--- src/rtl/reg_wb_ctrl.sv ---
// Write-back and hazard controller for the 8x8 register array.
// Carries write requests through DEPTH in-flight stages into a WB stage and stalls issue on hazards.
`timescale 1ns/1ps

module reg_wb_ctrl #(
    parameter int DEPTH = 2
) (
    input  logic       clk,
    input  logic       rst_n,
    input  logic       id_valid,
    input  logic [2:0] id_rn_sel,
    input  logic       id_uses_r0,
    input  logic       id_uses_rn,
    input  logic       id_wr_r0,
    input  logic       id_wr_rn,
    input  logic [2:0] id_src,
    input  logic       flush,
    output logic       id_stall,
    output logic [1:0] ra_ctrl,
    output logic [2:0] ra_s8,
    output logic [2:0] ra_rn_sel,
    output logic       busy,
    output logic [7:0] stall_cnt
);

    localparam int         WB     = DEPTH + 1;
    localparam logic [2:0] SRC_RN = 3'b110;

    // Index WB holds the write-back stage; 1..DEPTH are the in-flight stages.
    logic [WB:1] st_valid;
    logic [WB:1] st_wr_r0;
    logic [WB:1] st_wr_rn;
    logic [2:0]  st_sel [1:WB];
    logic [2:0]  st_src [1:WB];

    logic       accept;
    logic [7:0] pend;
    logic       wb_needs_rn;
    logic       haz_r0;
    logic       haz_rn;
    logic       haz_sel;

    function automatic logic [7:0] dest_mask(input logic       v,
                                             input logic       wr_r0,
                                             input logic       wr_rn,
                                             input logic [2:0] sel);
        logic [7:0] m;
        m = 8'h00;
        if (v) begin
            if (wr_r0 && wr_rn)
                m = 8'hFF;
            else if (wr_r0)
                m = 8'h01;
            else if (wr_rn)
                m = 8'(1) << sel;
        end
        return m;
    endfunction

    assign accept = id_valid & ~id_stall & ~flush & (id_wr_r0 | id_wr_rn);

    always_ff @(posedge clk or negedge rst_n) begin
        if (!rst_n) begin
            st_valid <= '0;
            st_wr_r0 <= '0;
            st_wr_rn <= '0;
            for (int i = 1; i <= WB; i++) begin
                st_sel[i] <= 3'd0;
                st_src[i] <= 3'd0;
            end
        end else begin
            st_valid[1] <= accept;
            st_wr_r0[1] <= id_wr_r0;
            st_wr_rn[1] <= id_wr_rn;
            st_sel[1]   <= id_rn_sel;
            st_src[1]   <= id_src;
            // A flush kills stage DEPTH too, so nothing advances into WB on that edge.
            for (int i = 2; i <= WB; i++) begin
                st_valid[i] <= st_valid[i-1] & ~flush;
                st_wr_r0[i] <= st_wr_r0[i-1];
                st_wr_rn[i] <= st_wr_rn[i-1];
                st_sel[i]   <= st_sel[i-1];
                st_src[i]   <= st_src[i-1];
            end
        end
    end

    always_comb begin
        pend = 8'h00;
        for (int i = 1; i <= WB; i++)
            pend = pend | dest_mask(st_valid[i], st_wr_r0[i], st_wr_rn[i], st_sel[i]);
    end

    assign wb_needs_rn = st_valid[WB] & (st_wr_rn[WB] | (st_src[WB] == SRC_RN));
    assign ra_rn_sel   = wb_needs_rn ? st_sel[WB] : id_rn_sel;

    assign haz_r0   = id_uses_r0 & pend[0];
    assign haz_rn   = id_uses_rn & pend[id_rn_sel];
    // The array has a single RN selector, so WB owning it blocks any other RN read.
    assign haz_sel  = id_uses_rn & wb_needs_rn & (st_sel[WB] != id_rn_sel);
    assign id_stall = id_valid & (haz_r0 | haz_rn | haz_sel);

    assign ra_ctrl = st_valid[WB] ? {st_wr_rn[WB], st_wr_r0[WB]} : 2'b00;
    assign ra_s8   = st_valid[WB] ? st_src[WB] : 3'b000;
    assign busy    = |st_valid;

    always_ff @(posedge clk or negedge rst_n) begin
        if (!rst_n)
            stall_cnt <= 8'd0;
        else if (id_stall && (stall_cnt != 8'hFF))
            stall_cnt <= stall_cnt + 8'd1;
    end

endmodule

--- config.mk ---
export PLATFORM = asap7
export DESIGN_NAME = reg_wb_ctrl
export DESIGN_NICKNAME = d
export VERILOG_FILES = /design/src/rtl/reg_wb_ctrl.sv
export SDC_FILE = /design/constraint.sdc
export NUM_CORES = 1
export LEC_CHECK = 0
export ABC_CLOCK_PERIOD_IN_PS = 220
export BUFFER_PORTS_ARGS = -buffer_cell BUFx3_ASAP7_75t_R
export CAP_MARGIN = 20
export CELL_PAD_IN_SITES_DETAIL_PLACEMENT = 2
export CELL_PAD_IN_SITES_GLOBAL_PLACEMENT = 2
export CORE_ASPECT_RATIO = 1.25
export CORE_UTILIZATION = 35
export CORNER = BC
export CTS_CLUSTER_DIAMETER = 20
export DETAILED_ROUTE_END_ITERATION = 7
export PLACE_DENSITY_LB_ADDON = 0.25
export SYNTH_ARGS = -nofsm -noshare
export SYNTH_HDL_FRONTEND = slang
export SYNTH_SLANG_ARGS = --single-unit
--- constraint.sdc ---
# times in ps, capacitances in fF
create_clock -name clk -period 220 [get_ports clk]
set_input_delay 22 -clock clk [delete_from_list [all_inputs] [get_ports clk]]
set_output_delay 22 -clock clk [all_outputs]
set_load 2 [all_outputs]
# Yosys cells after proc, flatten, opt, wreduce, memory -nomap -nowiden

Index checks and enable logic that the tools add are counted.

Flip-flop bits (word level): 35
Input bits: 14
Output and inout bits: 18
Word-level logic and storage cells: 59

$add $sub $neg: 1
Magnitude comparators: 1
Equal/unequal tests: 3
Shift-type cells: 3
Mux-type cells: 17
Bitwise logic cells: 19
Reduce and logical (&&, ||, !) cells: 5

Operators by type and width:

| operator                                                             | number |
|---|---|
| 8-bit two-way mux                                                    | 12 |
| 1-bit by 3-bit left shift with 8-bit output, first input constant    | 3 |
| 8-bit OR                                                             | 2 |
| 1-bit bitwise AND                                                    | 11 |
| 8-bit by 1-bit adder with 8-bit output, second input constant        | 1 |
| 8-bit != test, second input constant                                 | 1 |
| 3-bit two-way mux                                                    | 2 |
| 1-bit logical AND                                                    | 4 |
| 3-bit by 4-bit < comparator with 1-bit output, second input constant | 1 |
| 1-bit OR                                                             | 4 |
| 1-bit binary-select mux with 3-bit select                            | 1 |
| 3-bit equality test, second input constant                           | 1 |
| 3-bit != test                                                        | 1 |
| 3-bit OR reduction                                                   | 1 |
| 2-bit two-way mux                                                    | 1 |
| 1-bit NOT                                                            | 2 |
| 1-bit two-way mux                                                    | 1 |

# Logic depth before layout (Yosys ltp)

Gate-level depths: netlist of run 1.

Word-level depth: 17
Gate-level depth with buffers: 12

# Worst setup path before layout of run 1

No wires, ideal clock.

Kind: register to register
From: register st_valid[2] (netlist name)
To: register stall_cnt[2]
Data arrival time: 226.9 ps
Slack: -22.2 ps
Stages on the path, launching flop included: 11
Buffers on the path: 2
Clock period less this slack: 242.2 ps
Cell sequence: DFFASRHQNx1 OR2x2 BUFx6f OR4x1 AO21x1 AOI22x1 OA31x2 AO21x1 BUFx6f AND4x2 XNOR2x1

Word-level cells in the longest chain between the ends: 10
Elaborated cells between the ends (all ways): 11

RTL lines:

| element                                   | RTL line | text |
|---|---|---|
| from (decl)                               | 30       | `logic [WB:1] st_valid;` |
| from (signal, indexed assignment)         | 79       | `st_valid[i] <= st_valid[i-1] & ~flush;` |
| 8-bit two-way mux *                       | 49       | `if (v) begin` |
| 8-bit OR * (2 in series)                  | 91       | `pend = pend \| dest_mask(st_valid[i], st_wr_r0[i], st_wr_rn[i], st_sel[i]);` |
| 1-bit binary-select mux with 3-bit select | 98       | `assign haz_rn = id_uses_rn & pend[id_rn_sel];` |
| 1-bit two-way mux (not written as such)   | 98       |  |
| 1-bit bitwise AND                         | 98       |  |
| 1-bit OR * (2 in series)                  | 101      | `assign id_stall = id_valid & (haz_r0 \| haz_rn \| haz_sel);` |
| 1-bit bitwise AND *                       | 101      |  |
| 1-bit logical AND *                       | 110      | `else if (id_stall && (stall_cnt != 8'hFF))` |
| to (signal assigned)                      | 111      | `stall_cnt <= stall_cnt + 8'd1;` |
| to (decl)                                 | 23       | `output logic [7:0] stall_cnt` |

Mark *: on every way between the ends. The rest lies on a longest branch, timed or not. The select of a mux whose other input is x is not followed.
A chain may end at the register's enable or synchronous reset.

# Worst setup path after layout of run 1

From: register st_sel[5] (netlist name)
To: output port id_stall

Word-level cells in the longest chain between the ends: 13
Elaborated cells between the ends (all ways): 14

RTL lines:

| element                                       | RTL line | text |
|---|---|---|
| from (decl)                                   | 33       | `logic [2:0] st_sel [1:WB];` |
| from (signal, indexed assignment)             | 82       | `st_sel[i] <= st_sel[i-1];` |
| 1-bit by 3-bit left shift with 8-bit output * | 55       | `m = 8'(1) << sel;` |
| 8-bit two-way mux *                           | 54       | `else if (wr_rn)` |
| 8-bit two-way mux *                           | 52       | `else if (wr_r0)` |
| 8-bit two-way mux *                           | 50       | `if (wr_r0 && wr_rn)` |
| 8-bit two-way mux *                           | 49       |  |
| 8-bit OR * (2 in series)                      | 91       |  |
| 1-bit binary-select mux with 3-bit select     | 98       |  |
| 1-bit two-way mux (not written as such)       | 98       |  |
| 1-bit bitwise AND                             | 98       |  |
| 1-bit OR * (2 in series)                      | 101      |  |
| 1-bit bitwise AND *                           | 101      |  |
| to (decl)                                     | 18       | `output logic id_stall,` |

Marks and branches as above.

==> results of run 1 <==
sequential cells by signal (all words and copies together) (netlist names):
| name | cells |
|---|---|
| stall_cnt | 8 |
| st_wr_rn | 3 |
| st_src | 9 |
| st_sel | 9 |
| st_wr_r0 | 3 |
| st_valid | 3 |
worst max-delay path, stage by stage (launching register included):
cell and delay, ps:
DFFASRHQNx1 57, NAND2x1 21, OA31x2 24, OA222x2 27, AOI221x1 16, OA31x2 19
AO21x2 20, AND2x4 16, BUFx6f 12
metal layers:
metal | global-route usage (%) | vias up | routed length (um) | part of all wire [%]
M1 | - | 856 | - | -
M2 | 13.12 | 1260 | 248 | 33
M3 | 18.73 | 77 | 456 | 60
M4 | 1.841 | 24 | 34 | 4.5
M5 | 2.021 | 0 | 20 | 2.6
M6 | 0 | 0 | 0 | 0
M7 | 0 | - | 0 | 0
kinds of logic (layout without fill, tap and decap cells):
group / count (synthesis) / count (layout) / share of synthesized area, %
AO/OA/AOI/OAI: 45 / 45 / 21.38
XOR/XNOR: 9 / 9 / 5.076
buffers and inverters: 54 / 151 / 12.54
flip-flops: 35 / 35 / 44.41
other: 1 / 35 / 0.1464
AND/OR/NAND/NOR: 53 / 53 / 16.45
placed cells by master, fill, tap and decap left out, drive strengths merged, types with 2 or more instances in the layout:
cell type  netlist  routed
AND2             5       5
AND3             7       7
AND4             3       3
AO21             4       4
AOI21            9       9
AOI22            2       2
BUF             16     111
DFFASRHQN       35      35
INV             38      40
NAND2            9       9
NOR2             9       9
OA21            11      11
OA222            3       3
OA31             8       8
OAI22            2       2
OR2              9       9
OR3              8       8
OR4              2       2
TIEHI            1      35
XNOR2            6       6
XOR2             3       3
report_power, final:
part	leakage, nW	switching [mW]	internal, mW
logic	18.3	0.123	0.141
clock network	0.516	0.0908	0.0581
registers	4.14	0.0388	0.247
total	23.0	0.252	0.445
worst max path at each step:
stage	slack, ps	endpoint
after floorplan	-22	stall_cnt[2]$_DFFE_PN0P_
after global placement	-30	stall_cnt[1]$_DFFE_PN0P_
after detailed placement	-32	id_stall
final	-56	id_stall
after global routing	-66	id_stall
after CTS	-57	id_stall
metrics by stage:
stage / cells / setup TNS (ps)
after floorplan: 231 / -121.1
after global placement: 356 / -230.2
after detailed placement: 356 / -258.8
after CTS: 396 / -370.5
after global routing: 402 / -481.6
final: 402 / -382.4
layout make-up:
class | instances | area, um^2 | area share [%]
clock inverters | 2 | 0.1895 | 0.4469
flip-flops and latches | 35 | 13.27 | 31.28
well taps | 74 | 2.158 | 5.088
inverters | 38 | 1.852 | 4.366
multi-input cells | 107 | 13.56 | 31.97
clock buffers | 6 | 0.5395 | 1.272
tie cells | 35 | 1.531 | 3.609
repair buffers | 105 | 9.317 | 21.97
timing repair:
item | 4_1_cts | 5_1_grt
hold buffers | 24 | 3
setup buffers | 8 | 5
pin swaps | 12 | 7
hold endpoints to repair | 47 | 3
setup endpoints to repair | 13 | 13
resized for setup | 23 | 7
==> impl_metrics.py, run 1 <==
metrics = {
    "hold_path": {
        "holdCritPathClass": "in -> reg",
        "worstHoldPathCells": 3,
        "hold_path_end": "st_valid[1]$_DFF_PN0_",
        "worst_hold_startpoint": "id_valid",
    },
    "layout": {
        "utilization_pct": 51.72,
        "antenna_cells": 0,
        "fillers": 544,
        "drive_gt1_share_pct": 52.13,
        "finalNetCount": 341,
        "layout.cell_area.non_filler_um2": 42.41,
        "area_delta_synth_final_pct": 41.97,
    },
    "cts": {
        "ctsHtreeMaxLevel": 2,
        "cts_sinks": 35,
        "maximum_clock_path_buffer_count": 2,
        "cts_inserted_buffers": 5,
        "insertion_delay_ps": 41,
        "clock_tree_from_tritoncts": "done",
        "cts_root_buffer": "BUFx2",
        "clk_pin_slew_ps": 29,
    },
    "logic_synthesis": {
        "synth.top_cells.by_count": "35 x DFFASRHQNx1, 35 x INVx1, 11 x OA21x2",
        "synthTopCellsByArea": "DFFASRHQNx1 44%, OA31x2 5.9%, INVx1 5.1%",
        "post_synth_instance_area_um2": 29.87,
        "synthArstFlopShare_pct": 100.0,
        "syn_avg_cell_area_um2": 0.1516,
        "synth_ff_type": "DFFASRHQNx1",
        "synth_cell_type_count": 38,
        "sequential_share_of_the_synthesized_area_pct": 44.41,
        "yosysWarningCount": 1,
        "synth_top_cell_by_area": "DFFASRHQNx1",
        "post_syn_instances": 197,
        "yosys_register_bits": 35,
        "netlist.area_leader.share_pct": 44.41,
    },
    "routing": {
        "avgRoutedWirePerCell_um": 1.891,
        "drt_iter0_markers": 48,
        "antenna_violating_nets_post_route": 0,
        "wl_um": 760,
        "num_vias": 2217,
        "first_pass_iters": 2,
        "vias_per_cell": 5.515,
        "drc": 0,
    },
    "timing": {
        "fin_ws_ps": -56.09,
        "fin_worst_hold_slack_ps": 3.851,
        "max_freq_mhz": 3622,
        "worst-slew-pin-transition_ps": 68.49,
        "clk_skew_ps": 4.825,
        "post-route-period-util_pct": 125.5,
        "timing.final.setup_violations": 12,
        "period_needed_ps": 276.1,
        "hold_viol": 0,
        "grt_setup_unrepaired": "true",
        "drv_slew": 0,
        "max_slew_margin_pct": 78.60,
    },
    "worst_setup_path": {
        "setup.worst_path.start": "st_sel[5]$_DFF_PN0_",
        "timing.critical_path.fanout_max": 5,
        "timing.critical_path.from_type": "register",
        "worst-r2r-cell-count": 11,
        "worst_r2r_startpoint": "st_sel[5]$_DFF_PN0_",
        "reg2reg_to": "stall_cnt[2]$_DFFE_PN0P_",
        "critPathCaptureType": "primary output",
        "cp.arrival_ps": 254,
        "worst_endpoint_required_time_ps": 198,
        "timing.reg2reg.setup_slack_ps": -46,
        "crit_type": "reg -> out",
    },
    "floorplan": {
        "die_width_um": 10.26,
        "top_level_ports": 32,
        "initial_utilization_pct": 36.43,
        "fp.coreArea_um2": 82.00,
        "floorplan.die.height_um": 12.33,
        "standard_cell_rows": 37,
        "dieArea_um2": 126.5,
    },
    "grt": {
        "grt_max_degree": 31,
        "grt_remaining_overflow": 0,
        "grt_pass1_wl_um": 1179,
        "first_global_vias": 2268,
        "total_grt_usage_pct": 7.451,
    },
    "place": {
        "placement.cell_area_um2": 37.56,
        "routabilityCongestion": 0.5412,
        "port_buffers": 31,
        "dp_hpwl_um": 501.2,
        "post-place-ws_ps": -32.09,
    },
    "status": {
        "violations": "setup timing",
        "outcome": "finished with violations",
    },
    "power": {
        "report.power.total_mw": 0.6973,
        "powerDensity_nw_per_um2": 16440,
        "worst_ir_drop_vdd_uv": 3325,
        "leakage_nw": 22.99,
    },
    "job": {
        "number_of_max_cap_violations": 0,
    },
}
No activity file was read; power rests on OpenSTA's default activity.
==> run 2: changes to the inputs <==
SETUP_SLACK_MARGIN = 50.0   (was unset)
==> impl_metrics.py, run 2 (same netlist as run 1, synthesis figures left out) <==
metrics = {
    "worst_setup_path": {
        "timing.critical_path.slowest_cell_delay_ps": 56,
        "worst_endpoint_required_time_ps": 198,
        "worst_r2r_startpoint": "st_sel[8]$_DFF_PN0_",
        "critPathCaptureType": "primary output",
        "critical_path.cell_chain": "INVx2 -> OA31x2 -> OA222x2 -> AOI221x1 -> OA31x2 -> AO21x2 -> AND2x4 -> BUFx6f",
        "timing.reg2reg.setup_slack_ps": -47,
        "critical-path-top-cell-by-count": "OA31x2",
        "crit_type": "reg -> out",
        "timing.critical_path.fanout_max": 5,
        "critical-path-top-delay-family": "compound AO/OA/AOI/OAI gates",
        "cp.arrival_ps": 248,
        "timing.critical_path.from_type": "register",
        "crit_path_top_delay_cell": "DFFASRHQNx1",
        "reg2reg_to": "stall_cnt[2]$_DFFE_PN0P_",
        "worst-r2r-cell-count": 11,
        "critical_path.n_buffers_inverters": 2,
    },
    "power": {
        "powerDensity_nw_per_um2": 16180,
        "leakage_nw": 24.16,
        "worst_ir_drop_vdd_uv": 3266,
    },
    "routing": {
        "first_pass_iters": 3,
        "drc": 0,
        "antenna_violating_nets_post_route": 0,
        "num_vias": 2176,
        "drt_iter0_markers": 22,
        "wl_um": 711,
        "vias_per_cell": 5.400,
        "avgRoutedWirePerCell_um": 1.764,
    },
    "timing": {
        "drv_slew": 0,
        "fin_worst_hold_slack_ps": 3.523,
        "max_freq_mhz": 3698,
        "fin_ws_ps": -50.44,
        "period_needed_ps": 270.4,
        "max_slew_margin_pct": 75.50,
        "post-route-period-util_pct": 122.9,
        "hold_viol": 0,
        "timing.final.setup_violations": 13,
        "clk_skew_ps": 3.159,
        "grt_setup_unrepaired": "true",
        "worst-slew-pin-transition_ps": 78.42,
    },
    "floorplan": {
        "top_level_ports": 32,
        "fp.coreArea_um2": 82.00,
        "initial_utilization_pct": 36.43,
        "dieArea_um2": 126.5,
        "standard_cell_rows": 37,
        "floorplan.die.height_um": 12.33,
        "die_width_um": 10.26,
    },
    "hold_path": {
        "holdCritPathClass": "in -> reg",
        "worstHoldPathCells": 3,
        "worst_hold_startpoint": "id_wr_r0",
        "hold_path_end": "st_wr_r0[1]$_DFF_PN0_",
    },
    "grt": {
        "grt_use_m4_pct": 1.685,
        "busiest_metal_layer_after_global_routing": "M3",
        "globalRoutem3Util_pct": 17.58,
        "groute.layer.m2.usage_pct": 13.04,
        "first_global_vias": 2286,
        "grt_pass1_wl_um": 1129,
        "grt_remaining_overflow": 0,
        "grt_max_degree": 33,
        "total_grt_usage_pct": 7.165,
    },
    "status": {
        "outcome": "finished with violations",
        "violations": "setup timing",
    },
    "layout": {
        "area_delta_synth_final_pct": 44.51,
        "biggestRegsByFlops": "st_sel x9, st_src x9, stall_cnt x8",
        "layout.cell_area.non_filler_um2": 43.17,
        "antenna_cells": 0,
        "utilization_pct": 52.65,
        "finalNetCount": 342,
        "mostFrequentLayoutCell": "BUFx3",
        "most-common-layout-cells": "67 x BUFx3, 35 x DFFASRHQNx1, 35 x TIEHIx1",
        "fillers": 562,
        "drive_gt1_share_pct": 52.89,
    },
    "cts": {
        "cts_inserted_buffers": 5,
        "maximum_clock_path_buffer_count": 2,
        "insertion_delay_ps": 39,
        "cts_root_buffer": "BUFx2",
        "cts_sinks": 35,
        "clk_pin_slew_ps": 25,
        "ctsHtreeMaxLevel": 2,
        "clock_tree_from_tritoncts": "done",
    },
    "place": {
        "post-place-ws_ps": -32.44,
        "placement.cell_area_um2": 37.18,
        "routabilityCongestion": 0.5623,
        "dp_hpwl_um": 520.7,
        "port_buffers": 31,
    },
    "job": {
        "number_of_max_cap_violations": 0,
    },
}
[run 2: changes by cell type in the layout (fill, tap and decap cells not counted), sizes merged]
cell and change:
BUF +2, INV -1
[run 2: metrics by stage]
stage	TNS [ps]	std cells	power, mW
5_1_grt	-455.8	403	0.7255
3_5_place_dp	-260.7	351	0.5196
6_report	-376.7	403	0.6986
3_3_place_gp	-249.7	351	0.5163
2_1_floorplan	-121.1	231	0.4359
4_1_cts	-274.3	394	0.6889
[run 2: layout make-up]
type	instances	area, um^2	area share, %
clock buffers	7	0.6707	1.554
clock inverters	1	0.08748	0.2026
flip-flops and latches	35	13.27	30.73
inverters	38	1.808	4.188
multi-input cells	107	13.73	31.81
well taps	74	2.158	4.998
repair buffers	106	9.914	22.97
tie cells	35	1.531	3.546
[run 2: worst reg2reg max path, stage delays in order (launching register included)]
cell	delay [ps]
DFFASRHQNx1	54
BUFx3	20
BUFx6f	13
OR3x1	22
AOI21x1	10
OA33x2	21
AO221x2	23
AO21x2	18
BUFx3	15
BUFx6f	14
AND4x2	28
XNOR2x1	16
[run 2: what timing repair did]
item / CTS / global route
setup buffers: 14 / 6
hold endpoints to repair: 47 / 3
gates cloned: 0 / 0
resized for setup: 14 / 19
setup endpoints to repair: 14 / 19
hold buffers: 21 / 3
pin swaps: 6 / 8
[run 2: per-layer routing]
metal,vias up,routed length (um)
M2,1226,249
M3,72,414
M1,858,-
M7,-,0
M4,20,30
M5,0,17
M6,0,0
[run 2: worst max-delay path by stage]
| stage | start | end | slack [ps] | cells past startpoint |
|---|---|---|---|---|
| floorplan | st_valid[2]$_DFF_PN0_ | stall_cnt[2]$_DFFE_PN0P_ | -22 | 10 |
| global placement | st_sel[5]$_DFF_PN0_ | id_stall | -31 | 8 |
| detailed placement | st_sel[5]$_DFF_PN0_ | id_stall | -32 | 8 |
| CTS | st_sel[8]$_DFF_PN0_ | id_stall | -52 | 8 |
| global route | st_sel[3]$_DFF_PN0_ | id_stall | -59 | 8 |
| finish | st_sel[3]$_DFF_PN0_ | id_stall | -50 | 8 |
[run 2: report_power, final]
group	switching [mW]	internal [mW]
Clock	0.0831	0.0699
Combinational	0.117	0.143
Sequential	0.0391	0.247
